This run uses the IHP SG13G2 PDK with a modified .lib file. The gates' delay, capacitance and power values were changed, so the results differ from those of the original IHP SG13G2. The other PDK files (.lef, .gds, wire RC) are unchanged.

==> src/rtl/serial_add_pkg.sv <==
// ---------------------------------------------------------------------------
// serial_add_pkg
// Shared definitions for the bit-serial adder controller.
//   state_t : FSM state encodings (IDLE / ADD / DONE)
//   G, H    : carry-state constants of the one-bit Mealy adder
//             (G = no carry pending, H = carry pending)
// ---------------------------------------------------------------------------
package serial_add_pkg;

    typedef enum logic [1:0] {
        IDLE = 2'b00,
        ADD  = 2'b01,
        DONE = 2'b10
    } state_t;

    localparam logic G = 1'b0;
    localparam logic H = 1'b1;

endpackage

==> src/rtl/serial_add_cell.sv <==
// ---------------------------------------------------------------------------
// serial_add_cell
// One-bit Mealy adder. The carry flip-flop is the machine's state (G/H),
// and the sum bit is a combinational function of the inputs and that state.
// Ports:
//   i_clock   : system clock, rising edge
//   i_reset   : synchronous active-high reset, carry -> G
//   i_a, i_b  : current operand bits
//   i_clear   : force carry to G (start of a new addition)
//   i_enable  : advance the carry state by one bit
//   o_s       : sum bit for the current inputs and carry
//   o_carry   : current carry state
// ---------------------------------------------------------------------------
module serial_add_cell
    import serial_add_pkg::*;
(
    input  logic i_clock,
    input  logic i_reset,
    input  logic i_a,
    input  logic i_b,
    input  logic i_clear,
    input  logic i_enable,
    output logic o_s,
    output logic o_carry
);

    logic r_carry;
    logic w_majority;

    assign o_s        = i_a ^ i_b ^ r_carry;
    assign w_majority = (i_a & i_b) | (i_a & r_carry) | (i_b & r_carry);
    assign o_carry    = r_carry;

    // Carry state: reset and clear both return to G; clear wins over enable
    // so a new addition always starts from a clean carry.
    always_ff @(posedge i_clock) begin
        if (i_reset) begin
            r_carry <= G;
        end else if (i_clear) begin
            r_carry <= G;
        end else if (i_enable) begin
            r_carry <= w_majority ? H : G;
        end
    end

endmodule

==> src/rtl/serial_add_controller.sv <==
// ---------------------------------------------------------------------------
// serial_add_controller
// Adds two N-bit operands one bit per cycle, LSB first, using a single
// serial_add_cell. An accepted start takes N ADD cycles plus one DONE cycle.
// Ports:
//   i_clock   : system clock, rising edge
//   i_reset   : synchronous active-high reset
//   i_start   : add request, only looked at in IDLE
//   i_a, i_b  : operands, captured on the accepting edge
//   o_sum     : result register, valid from Done until the next accept
//   o_cout    : final carry-out, same validity as o_sum
//   o_busy    : high in ADD and DONE
//   o_done    : one-cycle pulse in DONE
// ---------------------------------------------------------------------------
module serial_add_controller
    import serial_add_pkg::*;
#(
    parameter int N = 8
) (
    input  logic         i_clock,
    input  logic         i_reset,
    input  logic         i_start,
    input  logic [N-1:0] i_a,
    input  logic [N-1:0] i_b,
    output logic [N-1:0] o_sum,
    output logic         o_cout,
    output logic         o_busy,
    output logic         o_done
);

    localparam int            CW   = $clog2(N);
    localparam logic [CW-1:0] LAST = CW'(N - 1);

    state_t        r_state;
    state_t        w_nextState;
    logic [N-1:0]  r_a;
    logic [N-1:0]  r_b;
    logic [N-1:0]  r_sum;
    logic [CW-1:0] r_count;
    logic          w_accept;
    logic          w_addPhase;
    logic          w_lastBit;
    logic          w_sumBit;
    logic          w_carry;

    assign w_addPhase = (r_state == ADD);
    assign w_lastBit  = (r_count == LAST);

    // State register.
    always_ff @(posedge i_clock) begin
        if (i_reset) begin
            r_state <= IDLE;
        end else begin
            r_state <= w_nextState;
        end
    end

    // Next-state and Moore outputs. The default arm catches the unused
    // encoding and sends it back to IDLE with Busy/Done low.
    always_comb begin
        w_nextState = IDLE;
        w_accept    = 1'b0;
        o_busy      = 1'b0;
        o_done      = 1'b0;
        case (r_state)
            IDLE: begin
                if (i_start) begin
                    w_accept    = 1'b1;
                    w_nextState = ADD;
                end else begin
                    w_nextState = IDLE;
                end
            end
            ADD: begin
                o_busy      = 1'b1;
                w_nextState = w_lastBit ? DONE : ADD;
            end
            DONE: begin
                o_busy      = 1'b1;
                o_done      = 1'b1;
                w_nextState = IDLE;
            end
            default: begin
                w_nextState = IDLE;
            end
        endcase
    end

    // Datapath: operands shift right so bit 0 always feeds the cell, and
    // each sum bit enters from the MSB so after N shifts it lands in place.
    // The counter returns to 0 on the last bit instead of wrapping.
    always_ff @(posedge i_clock) begin
        if (i_reset) begin
            r_a     <= '0;
            r_b     <= '0;
            r_sum   <= '0;
            r_count <= '0;
        end else if (w_accept) begin
            r_a     <= i_a;
            r_b     <= i_b;
            r_count <= '0;
        end else if (w_addPhase) begin
            r_a     <= r_a >> 1;
            r_b     <= r_b >> 1;
            r_sum   <= {w_sumBit, r_sum[N-1:1]};
            r_count <= w_lastBit ? '0 : r_count + CW'(1);
        end
    end

    // The carry flop only moves in ADD, so after the last bit it holds the
    // carry-out through DONE and IDLE until the next accept clears it.
    serial_add_cell u_cell (
        .i_clock  (i_clock),
        .i_reset  (i_reset),
        .i_a      (r_a[0]),
        .i_b      (r_b[0]),
        .i_clear  (w_accept),
        .i_enable (w_addPhase),
        .o_s      (w_sumBit),
        .o_carry  (w_carry)
    );

    assign o_sum  = r_sum;
    assign o_cout = w_carry;

endmodule

==> config.mk <==
export PLATFORM = ihp-sg13g2
export DESIGN_NAME = serial_add_controller
export DESIGN_NICKNAME = d
export VERILOG_FILES = /design/src/rtl/serial_add_pkg.sv /design/src/rtl/serial_add_cell.sv /design/src/rtl/serial_add_controller.sv
export SDC_FILE = /design/constraint.sdc
export NUM_CORES = 1
export LEC_CHECK = 0
export BUFFER_PORTS_ARGS = -buffer_cell sg13g2_buf_2
export CAP_MARGIN = 40
export CORE_UTILIZATION = 40
export DETAILED_ROUTE_END_ITERATION = 8
export LIB_FILES = /design/modified/sg13g2_stdcell_typ_1p20V_25C.lib
export PLACE_DENSITY = 0.59
export SLEW_MARGIN = 25
export SYNTH_ARGS = -nofsm -noshare
export SYNTH_HDL_FRONTEND = slang
export SYNTH_SLANG_ARGS = --single-unit
==> constraint.sdc <==
create_clock -name i_clock -period 1.2 [get_ports i_clock]
set_input_delay 0.12 -clock i_clock [delete_from_list [all_inputs] [get_ports i_clock]]
set_output_delay 0.12 -clock i_clock [all_outputs]
set_load 0.01 [all_outputs]
==> ihp-sg13g2_excerpts/config.mk <==
# Excerpt of ihp-sg13g2/config.mk
# The design's config.mk overrides what is set with ?=.
export DONT_USE_CELLS += \
sg13g2_lgcp_1 \
sg13g2_sighold \
sg13g2_slgcp_1 \
sg13g2_dfrbp_2
export IO_PLACER_V ?= Metal2
export IO_PLACER_H ?= Metal3
export CORE_MARGIN ?= 17.5
export PLACE_DENSITY ?= 0.65
export MIN_ROUTING_LAYER    ?= Metal2
export MAX_ROUTING_LAYER    ?= Metal5
==> ihp-sg13g2_excerpts/tech.lef <==
# Excerpt of ihp-sg13g2/lef/sg13g2_tech.lef
LAYER Metal2
  TYPE ROUTING ;
  DIRECTION VERTICAL ;
  PITCH 0.48 ;
  WIDTH 0.20 ;
END Metal2
LAYER Metal3
  TYPE ROUTING ;
  DIRECTION HORIZONTAL ;
  PITCH 0.42 ;
  WIDTH 0.20 ;
END Metal3
LAYER Metal4
  TYPE ROUTING ;
  DIRECTION VERTICAL ;
  PITCH 0.48 ;
  WIDTH 0.20 ;
END Metal4
LAYER Metal5
  TYPE ROUTING ;
  DIRECTION HORIZONTAL ;
  PITCH 0.42 ;
  WIDTH 0.20 ;
END Metal5
# Excerpt of ihp-sg13g2/lef/sg13g2_stdcell.lef
SITE CoreSite
  CLASS CORE ;
  SIZE 0.48 BY 3.78 ;
END CoreSite
==> ihp-sg13g2_excerpts/setRC.tcl <==
# Excerpt of ihp-sg13g2/setRC.tcl
# kohm/um and pF/um, for estimates until the routed wires are extracted.
set_layer_rc -layer Metal2 -resistance 2.53519E-03 -capacitance 1.69121E-04
set_layer_rc -layer Metal3 -resistance 1.54329E-03 -capacitance 1.82832E-04
set_layer_rc -layer Metal4 -resistance 6.31424E-04 -capacitance 1.66454E-04
set_layer_rc -layer Metal5 -resistance 6.84051E-04 -capacitance 8.57431E-05
set_wire_rc -signal -resistance 2.07259E-03 -capacitance 1.73072E-04
set_wire_rc -clock -resistance 2.48603E-03 -capacitance 1.44812E-04
==> ihp-sg13g2_excerpts/modified/cells.lib <==
/* modified .lib (not the original values) */
/* Excerpt of the modified library that the flow read. Cells: for some kinds of gate, the type with
   the most total area after synthesis. It also covers part of the worst setup path after layout.
   Delay tables are given for some arcs of that path, cut to the rows and columns near its slews and
   loads. Further tables are examples, with their first few index points only. Other cells,
   attributes and tables are omitted. */
/* /design/modified/sg13g2_stdcell_typ_1p20V_25C.lib (modified) */
library (sg13g2_stdcell_typ_1p20V_25C) {
  delay_model : table_lookup;
  capacitive_load_unit (1,pf);
  leakage_power_unit : "1pW";
  time_unit : "1ns";
  voltage_unit : "1V";
  nom_voltage : 1.2;
  power_lut_template (POWER_7x7ds1) {
    variable_1 : input_transition_time;
    variable_2 : total_output_net_capacitance;
  }
  lu_table_template (TIMING_DELAY_7x7ds1) {
    variable_1 : input_net_transition;
    variable_2 : total_output_net_capacitance;
  }
  power_lut_template (passive_POWER_7x1ds1) {
    variable_1 : input_transition_time;
  }
  cell (sg13g2_a221oi_1) {
    area : 14.5152;
    cell_leakage_power : 276.248;
    pin (Y) {
      direction : "output";
      function : "!((A1*A2)+(B1*B2)+C1)";
      max_capacitance : 0.3;
      timing () {
        related_pin : "A1";
        timing_sense : negative_unate;
        timing_type : combinational;
        cell_rise (TIMING_DELAY_7x7ds1) {
          index_1 ("0.0186, 0.0966");
          index_2 ("0.001, 0.0234, 0.039");
          values ( \
            "0.121741, 0.350379, 0.50721", \
            "0.154056, 0.385092, 0.542313" \
          );
        }
      }
      internal_power () {
        related_pin : "C1";
        rise_power (POWER_7x7ds1) {
          index_1 ("0.0186, 0.0966, 0.174");
          index_2 ("0.001, 0.0234");
          values ( \
            "0.00610845, 0.00662061", \
            "0.0058736, 0.0062289", \
            "0.00609422, 0.00623701" \
          );
        }
      }
    }
    pin (A1) {
      direction : "input";
      capacitance : 0.00290722;
    }
    pin (A2) {
      direction : "input";
      capacitance : 0.00294242;
    }
    pin (B1) {
      direction : "input";
      capacitance : 0.00286604;
    }
    pin (B2) {
      direction : "input";
      capacitance : 0.00296018;
    }
    pin (C1) {
      direction : "input";
      capacitance : 0.00279878;
    }
  }
  cell (sg13g2_and2_1) {
    area : 9.072;
    cell_leakage_power : 288.981;
    pin (X) {
      direction : "output";
      function : "(A*B)";
      max_capacitance : 0.3;
      timing () {
        related_pin : "A";
        timing_sense : positive_unate;
        timing_type : combinational;
        cell_rise (TIMING_DELAY_7x7ds1) {
          index_1 ("0.0186, 0.0966, 0.174");
          index_2 ("0.001, 0.0234, 0.039");
          values ( \
            "0.053038, 0.108066, 0.143028", \
            "0.0787898, 0.134596, 0.169498", \
            "0.0956888, 0.152156, 0.187238" \
          );
        }
      }
    }
    pin (A) {
      direction : "input";
      capacitance : 0.00226288;
    }
    pin (B) {
      direction : "input";
      capacitance : 0.00225715;
    }
  }
  cell (sg13g2_buf_2) {
    area : 9.072;
    pin (X) {
      direction : "output";
      function : "A";
      max_capacitance : 0.6;
      timing () {
        related_pin : "A";
        timing_sense : positive_unate;
        timing_type : combinational;
        cell_rise (TIMING_DELAY_7x7ds1) {
          index_1 ("0.0186, 0.0966, 0.174");
          index_2 ("0.001, 0.0468");
          values ( \
            "0.0487794, 0.109796", \
            "0.0813523, 0.143309", \
            "0.102428, 0.165673" \
          );
        }
      }
    }
    pin (A) {
      direction : "input";
      capacitance : 0.00295976;
    }
  }
  cell (sg13g2_buf_8) {
    area : 23.5872;
    cell_leakage_power : 1468.5;
    pin (X) {
      direction : "output";
      function : "A";
      max_capacitance : 2.4;
    }
    pin (A) {
      direction : "input";
      capacitance : 0.00967933;
    }
  }
  cell (sg13g2_dfrbpq_1) {
    area : 48.9888;
    cell_leakage_power : 627.935;
    pin (Q) {
      direction : "output";
      function : "IQ";
      max_capacitance : 0.3;
      timing () {
        related_pin : "CLK";
        timing_sense : non_unate;
        timing_type : rising_edge;
        cell_rise (TIMING_DELAY_7x7ds1) {
          index_1 ("0.0186, 0.0966, 0.174");
          index_2 ("0.0234, 0.039");
          values ( \
            "0.1994, 0.238385", \
            "0.233732, 0.272821", \
            "0.256725, 0.295804" \
          );
        }
      }
    }
    pin (CLK) {
      direction : "input";
      capacitance : 0.00290816;
      internal_power () {
        rise_power (passive_POWER_7x1ds1) {
          index_1 ("0.0186, 0.0966");
          values ( \
            "0.0146922, 0.0141785" \
          );
        }
      }
    }
    pin (D) {
      direction : "input";
      capacitance : 0.0014906;
    }
    pin (RESET_B) {
      direction : "input";
      capacitance : 0.00534099;
    }
    ff (IQ,IQN) {
      clear : "RESET_B'";
      clocked_on : "CLK";
      next_state : "D";
    }
  }
  cell (sg13g2_inv_1) {
    area : 5.4432;
    cell_leakage_power : 103.325;
    pin (Y) {
      direction : "output";
      function : "!(A)";
      max_capacitance : 0.3;
    }
    pin (A) {
      direction : "input";
      capacitance : 0.00249468;
    }
  }
  cell (sg13g2_inv_4) {
    area : 10.8864;
    pin (Y) {
      direction : "output";
      function : "!(A)";
      max_capacitance : 1.2;
      timing () {
        related_pin : "A";
        timing_sense : negative_unate;
        timing_type : combinational;
        cell_fall (TIMING_DELAY_7x7ds1) {
          index_1 ("0.0966, 0.174");
          index_2 ("0.001, 0.0936, 0.156");
          values ( \
            "0.0300615, 0.110616, 0.146232", \
            "0.0375379, 0.142529, 0.184585" \
          );
        }
      }
    }
    pin (A) {
      direction : "input";
      capacitance : 0.00976236;
    }
  }
  cell (sg13g2_mux2_1) {
    area : 18.144;
    cell_leakage_power : 507.458;
    pin (X) {
      direction : "output";
      function : "(!S*A0)+(S*A1)";
      max_capacitance : 0.3;
      timing () {
        related_pin : "A0";
        timing_sense : positive_unate;
        timing_type : combinational;
        cell_rise (TIMING_DELAY_7x7ds1) {
          index_1 ("0.0186, 0.0966, 0.174");
          index_2 ("0.001, 0.0234, 0.039");
          values ( \
            "0.0707639, 0.134018, 0.173778", \
            "0.102573, 0.166126, 0.205972", \
            "0.12422, 0.188572, 0.228546" \
          );
        }
      }
      internal_power () {
        related_pin : "S";
        rise_power (POWER_7x7ds1) {
          index_1 ("0.0186, 0.0966");
          index_2 ("0.001, 0.0234");
          values ( \
            "0.00980291, 0.010214", \
            "0.00970426, 0.0100945" \
          );
        }
      }
    }
    pin (A0) {
      direction : "input";
      capacitance : 0.00319763;
    }
    pin (A1) {
      direction : "input";
      capacitance : 0.0033173;
    }
    pin (S) {
      direction : "input";
      capacitance : 0.00580786;
    }
  }
  cell (sg13g2_nand2_1) {
    area : 7.2576;
    cell_leakage_power : 119.431;
    pin (Y) {
      direction : "output";
      function : "!(A*B)";
      max_capacitance : 0.3;
    }
    pin (A) {
      direction : "input";
      capacitance : 0.00242418;
    }
    pin (B) {
      direction : "input";
      capacitance : 0.00250162;
    }
  }
  cell (sg13g2_nand2b_1) {
    area : 9.072;
    pin (Y) {
      direction : "output";
      function : "!(!A_N*B)";
      max_capacitance : 0.3;
      timing () {
        related_pin : "A_N";
        timing_sense : positive_unate;
        timing_type : combinational;
        cell_rise (TIMING_DELAY_7x7ds1) {
          index_1 ("0.0186, 0.0966");
          index_2 ("0.001, 0.0234");
          values ( \
            "0.0343793, 0.0775916", \
            "0.0563911, 0.0999801" \
          );
        }
      }
    }
    pin (A_N) {
      direction : "input";
      capacitance : 0.00188343;
    }
    pin (B) {
      direction : "input";
      capacitance : 0.00254131;
    }
  }
  cell (sg13g2_nor2_1) {
    area : 7.2576;
    pin (Y) {
      direction : "output";
      function : "!(A+B)";
      max_capacitance : 0.3;
      timing () {
        related_pin : "B";
        timing_sense : negative_unate;
        timing_type : combinational;
        cell_rise (TIMING_DELAY_7x7ds1) {
          index_1 ("0.0186, 0.0966, 0.174");
          index_2 ("0.001, 0.0234, 0.039");
          values ( \
            "0.030836, 0.146059, 0.22444", \
            "0.0507369, 0.176774, 0.255241", \
            "0.0614866, 0.205711, 0.285298" \
          );
        }
      }
    }
    pin (A) {
      direction : "input";
      capacitance : 0.00307109;
    }
    pin (B) {
      direction : "input";
      capacitance : 0.00294825;
    }
  }
  cell (sg13g2_nor2b_1) {
    area : 9.072;
    cell_leakage_power : 347.789;
    pin (Y) {
      direction : "output";
      function : "!(A+!B_N)";
      max_capacitance : 0.3;
    }
    pin (A) {
      direction : "input";
      capacitance : 0.00295271;
    }
    pin (B_N) {
      direction : "input";
      capacitance : 0.00228859;
    }
  }
  cell (sg13g2_o21ai_1) {
    area : 9.072;
    cell_leakage_power : 297.604;
    pin (Y) {
      direction : "output";
      function : "!((A1+A2)*B1)";
      max_capacitance : 0.3;
      timing () {
        related_pin : "A1";
        timing_sense : negative_unate;
        timing_type : combinational;
        cell_rise (TIMING_DELAY_7x7ds1) {
          index_1 ("0.0186, 0.0966");
          index_2 ("0.001, 0.0234, 0.039");
          values ( \
            "0.0655047, 0.219154, 0.324364", \
            "0.0934413, 0.250911, 0.356399" \
          );
        }
      }
    }
    pin (A1) {
      direction : "input";
      capacitance : 0.00289953;
    }
    pin (A2) {
      direction : "input";
      capacitance : 0.00287292;
    }
    pin (B1) {
      direction : "input";
      capacitance : 0.00276028;
    }
  }
  cell (sg13g2_or4_1) {
    area : 14.5152;
    cell_leakage_power : 233.325;
    pin (X) {
      direction : "output";
      function : "(A+B+C+D)";
      max_capacitance : 0.3;
      timing () {
        related_pin : "A";
        timing_sense : positive_unate;
        timing_type : combinational;
        cell_rise (TIMING_DELAY_7x7ds1) {
          index_1 ("0.0186, 0.0966, 0.174");
          index_2 ("0.001, 0.0234");
          values ( \
            "0.0560665, 0.113869", \
            "0.0918229, 0.149498", \
            "0.116531, 0.175231" \
          );
        }
      }
    }
    pin (A) {
      direction : "input";
      capacitance : 0.00207028;
    }
    pin (B) {
      direction : "input";
      capacitance : 0.00199772;
    }
    pin (C) {
      direction : "input";
      capacitance : 0.00197151;
    }
    pin (D) {
      direction : "input";
      capacitance : 0.00190583;
    }
  }
  cell (sg13g2_tiehi) {
    area : 7.2576;
    cell_leakage_power : 84.1958;
    pin (L_HI) {
      direction : "output";
      function : "1";
    }
  }
  cell (sg13g2_xnor2_1) {
    area : 14.5152;
    cell_leakage_power : 469.388;
    pin (Y) {
      direction : "output";
      function : "!(A^B)";
      max_capacitance : 0.3;
      timing () {
        related_pin : "A";
        timing_sense : non_unate;
        timing_type : combinational;
        cell_rise (TIMING_DELAY_7x7ds1) {
          index_1 ("0.0186, 0.0966");
          index_2 ("0.001, 0.0234");
          values ( \
            "0.0489565, 0.167773", \
            "0.073744, 0.196725" \
          );
        }
      }
    }
    pin (A) {
      direction : "input";
      capacitance : 0.00432878;
    }
    pin (B) {
      direction : "input";
      capacitance : 0.003918;
    }
  }
}
The following results are with the modified .lib, not the original.
======== Use of the excerpt's cells after synthesis ========
cells by type
  cell type                      number  total area (sq um)
  dfrbpq_1                       30      1469.7
  mux2_1                         12      217.7
  a221oi_1                       14      203.2
  nand2_1                        15      108.9
  nor2b_1                        12      108.9
  inv_1                          15      81.6
  buf_8                          3       70.8
  o21ai_1                        7       63.5
  nand2b_1                       6       54.4
  nor2_1                         6       43.5
  xnor2_1                        2       29.0
  inv_4                          2       21.8
  or4_1                          1       14.5
  and2_1                         1       9.1
  buf_2                          1       9.1
  tiehi                          1       7.3
  types not in the excerpt (12)  31      301.2
  total                          159     2814.1

======== Cell delays on the worst setup path of the routed design ========
Loads are pin plus wire capacitance. Wire resistance can move a delay away from a plain table lookup.
launch
  kind .................................... reg2out
  clock arrival at the launching flip-flop .. 0.1947 ns
arc by arc
  cell type  arc       edges         wire delay to the input (ns)  input slew (ns)  output load (pF)  cell delay (ns)
  dfrbpq_1   CLK -> Q  rise -> rise  0.0000                        0.0336           0.0369            0.2395
  inv_4      A -> Y    rise -> fall  0.0004                        0.1392           0.0305            0.0638
  buf_1      A -> X    fall -> fall  0.0002                        0.0459           0.0298            0.1164
  nor2_1     B -> Y    fall -> rise  0.0006                        0.0854           0.0078            0.0859
  nand2b_1   A_N -> Y  rise -> rise  0.0001                        0.0780           0.0037            0.0565
  buf_2      A -> X    rise -> rise  0.0000                        0.0328           0.0120            0.0693
end of the path
  arrival time ............................ 0.8276 ns
  data required time ...................... 1.0800 ns
  setup slack ............................. 0.2524 ns

The following results are with the modified .lib, not the original.
==> qor.csv <==
stage,metric,value,unit
status,status,completed,
sta,Sum Neg Setup Slack,0,ps
cts,post-CTS sizing,0,
sta,Min Hold Slack,85.6,ps
yosys,Avg Inst Size Synth,17.7,um2
global_routing,initial antenna violation count,0,
cts,"Reg clk slew, reported paths",30,ps
yosys,cell taking the most area after synthesis,dfrbpq_1,
layout,Finished Layout Cells,232,
setup_path,WS Path Type,reg -> out,
cts,Post-CTS Repair Setup Buffers,0,
yosys,Yosys warning total,1,
cts,H-tree depth,3,
power,Final Total Pwr,0.00289,W
sta,Max Freq,1060,MHz
layout,diode count,0,
cts,clk buf depth,2,
sta,clock skew,3.43,ps
sta,Tightest Pin Transition,145,ps
route,Detail Route Antenna Nets,0,
cts,number of CTS-inserted buffers,9,
floorplan,Tapcells,0,
floorplan,Starting Density,42.4,%
cts,clock sink count,30,
global_routing,pin count of the biggest net entering global routing,9,
cts,hold buffer count at cts,0,
power,PwrDens,848,mW/mm2
sta,final hold vios,0,
sta,max-fanout violation count,0,
sta,"Slew Viols, Final",0,
floorplan,die width,119,um
route,DR DRC count,0,
yosys,Yosys top cell area share,52.2,%
yosys,post-synth cell types,28,
global_routing,first-pass GRT wire length,8.06,mm
layout,NumNets Final,251,
flow_run,max-cap violations,0,
yosys,Mapped Cells,159,
sta,Period minus WS final,948,ps
sta,RSZ-0062 raised after global routing,false,
power,Sw Share,12.6,%
floorplan,io pins,30,
route,mean routed wirelength per cell,21.1,um
yosys,register bit total from synthesis,30,
layout,"commonest non-fill, non-tap cells in the layout","buf_2, dfrbpq_1, tiehi, inv_1, nand2_1",
setup_path,CP startpoint kind,flop,
placement,placed insts,221,
global_routing,Total GRT Usage,5.34,%
floorplan,Rows,21,
placement,Final GP Congestion,0.461,
setup_path,"Req. time, crit path",1080,ps
sta,slew margin rel.,94.2,%
power,leakage power,321,nW
power,Sw Pwr,0.000365,W
cts,CTS tree,done,
sta,Final setup viols,0,
layout,"most common cell after layout, fill and taps aside",buf_2,
setup_path,CP max-delay cell,dfrbpq_1,
setup_path,worst-path cell chain,inv_4 -> buf_1 -> nor2_1 -> nand2b_1 -> buf_2,
route,via count,1246,
route,drt via density,5.37,
setup_path,Worst path max stage delay,240,ps
layout,"Area growth, synth to finish",21.1,%
yosys,top post-synthesis cells by area,"dfrbpq_1, mux2_1, a221oi_1, nand2_1, nor2b_1",
route,DR iter-0 viols,113,
yosys,post-synthesis sequential area ratio,52.2,%
setup_path,Crit Path Max Fanout,7,
floorplan,die area,0.0141,mm2
power,Peak VDD IR,0.00423,V
floorplan,die height,119,um
min_path,Hold Path Class,in -> reg,
global_routing,"Remaining Overflow, GRT",0,
placement,post-detail-place hpwl,3.81,mm
cts,worst skew pair latency,200,ps
yosys,synthesized cell area,0.00281,mm2
cts,CTS root buf,buf_4,
global_routing,vias in the first global route,1328,
placement,port buffer count,29,
floorplan,CORE AREA,0.00663,mm2
placement,placed inst area,0.00326,mm2
power,Clock power frac,26.7,%
sta,crit share post-route,79.0,%
route,Initial DRT Pass Iterations,4,
setup_path,crit end category,output port,
layout,post-route cell area,0.00341,mm2
setup_path,data arrival time of the critical path,830,ps
power,Internal Pwr Total,0.00253,W
route,final wirelength,4.89,mm
layout,share of cells above drive strength 1,19.0,%
layout,Fillers,400,
power,Comb pwr share,7.8,%
power,sequential share of power,65.5,%
==> final cells by class <==
class                           count  area (um2)  share of cell area [%]
Tie cell                           30         218                    6.39
Clock buffer                       11         149                    4.36
Timing Repair Buffer               43         367                    10.8
Sequential cell                    30        1470                    43.1
Inverter                           17         103                    3.03
Multi-Input combinational cell    101        1100                    32.4
==> synthesized netlist by cell type <==
master,instances
tiehi,1
buf_8,3
nor2_1,6
buf_2,1
and2_1,1
inv_4,2
buf_4,1
a21o_1,1
buf_1,5
nor3_1,2
a221oi_1,14
xor2_1,1
a21oi_1,11
mux2_1,12
or4_1,1
inv_1,15
nand2b_1,6
nand4_1,1
o21ai_1,7
nor2b_1,12
nand3b_1,1
xnor2_1,2
nor2b_2,1
a22oi_1,1
nand3_1,5
or3_1,1
nand2_1,15
dfrbpq_1,30
==> metrics by stage <==
stage / util (%) / worst slack, ps
2_1_floorplan: - / 500
3_3_place_gp: 49.2 / 369
3_5_place_dp: 49.2 / 335
4_1_cts: 51.4 / 243
5_1_grt: 51.4 / 165
6_report: 51.4 / 252
==> flip-flops by register name, indices dropped and copies added (netlist names) <==
name	flops
o_sum	8
r_b	8
u_cell.o_carry	1
r_count	3
r_state	2
r_a	8
==> critical path: cells and delay by family, from the launching register on <==
family                 cells  cell delay (ps)
buffers and inverters      3              250
DFF                        1              240
and+or+nand+nor            2              150
==> logic make-up after synthesis <==
group	Yosys count	synth area share [%]
compound gates	34	13.9
flops	30	52.2
buf+inv	27	8.32
xor+xnor	3	1.55
mux	12	7.74
other cells	1	0.258
simple gates	52	16.1
==> power by group through the flow <==
stage / clock network, W / registers (W) / logic (W)
after floorplan: 0 / 0.00191 / 0.000178
after global placement: 0 / 0.00191 / 0.000221
after detailed placement: 0 / 0.00191 / 0.000224
after CTS: 0.000782 / 0.00190 / 0.000226
after global routing: 0.000827 / 0.00190 / 0.000250
final: 0.000772 / 0.00190 / 0.000225
==> final timing paths <==
kind	slack, ps	start	endpoint	depth (start not counted)
max	250	r_state[1]	o_busy	5
min	90	i_reset	r_state[1]	2
max reg2reg	330	r_state[0]	r_a[2]	4
min reg2reg	270	r_count[2]	r_state[1]	2
==> routing by layer <==
layer	up-vias	track usage [%]	wire, um
Metal1	684	-	-
Metal2	534	14.3	2680
Metal3	28	7.83	2080
Metal4	0	0	133
Metal5	-	0	0
Power figures use the tool's default switching activity.
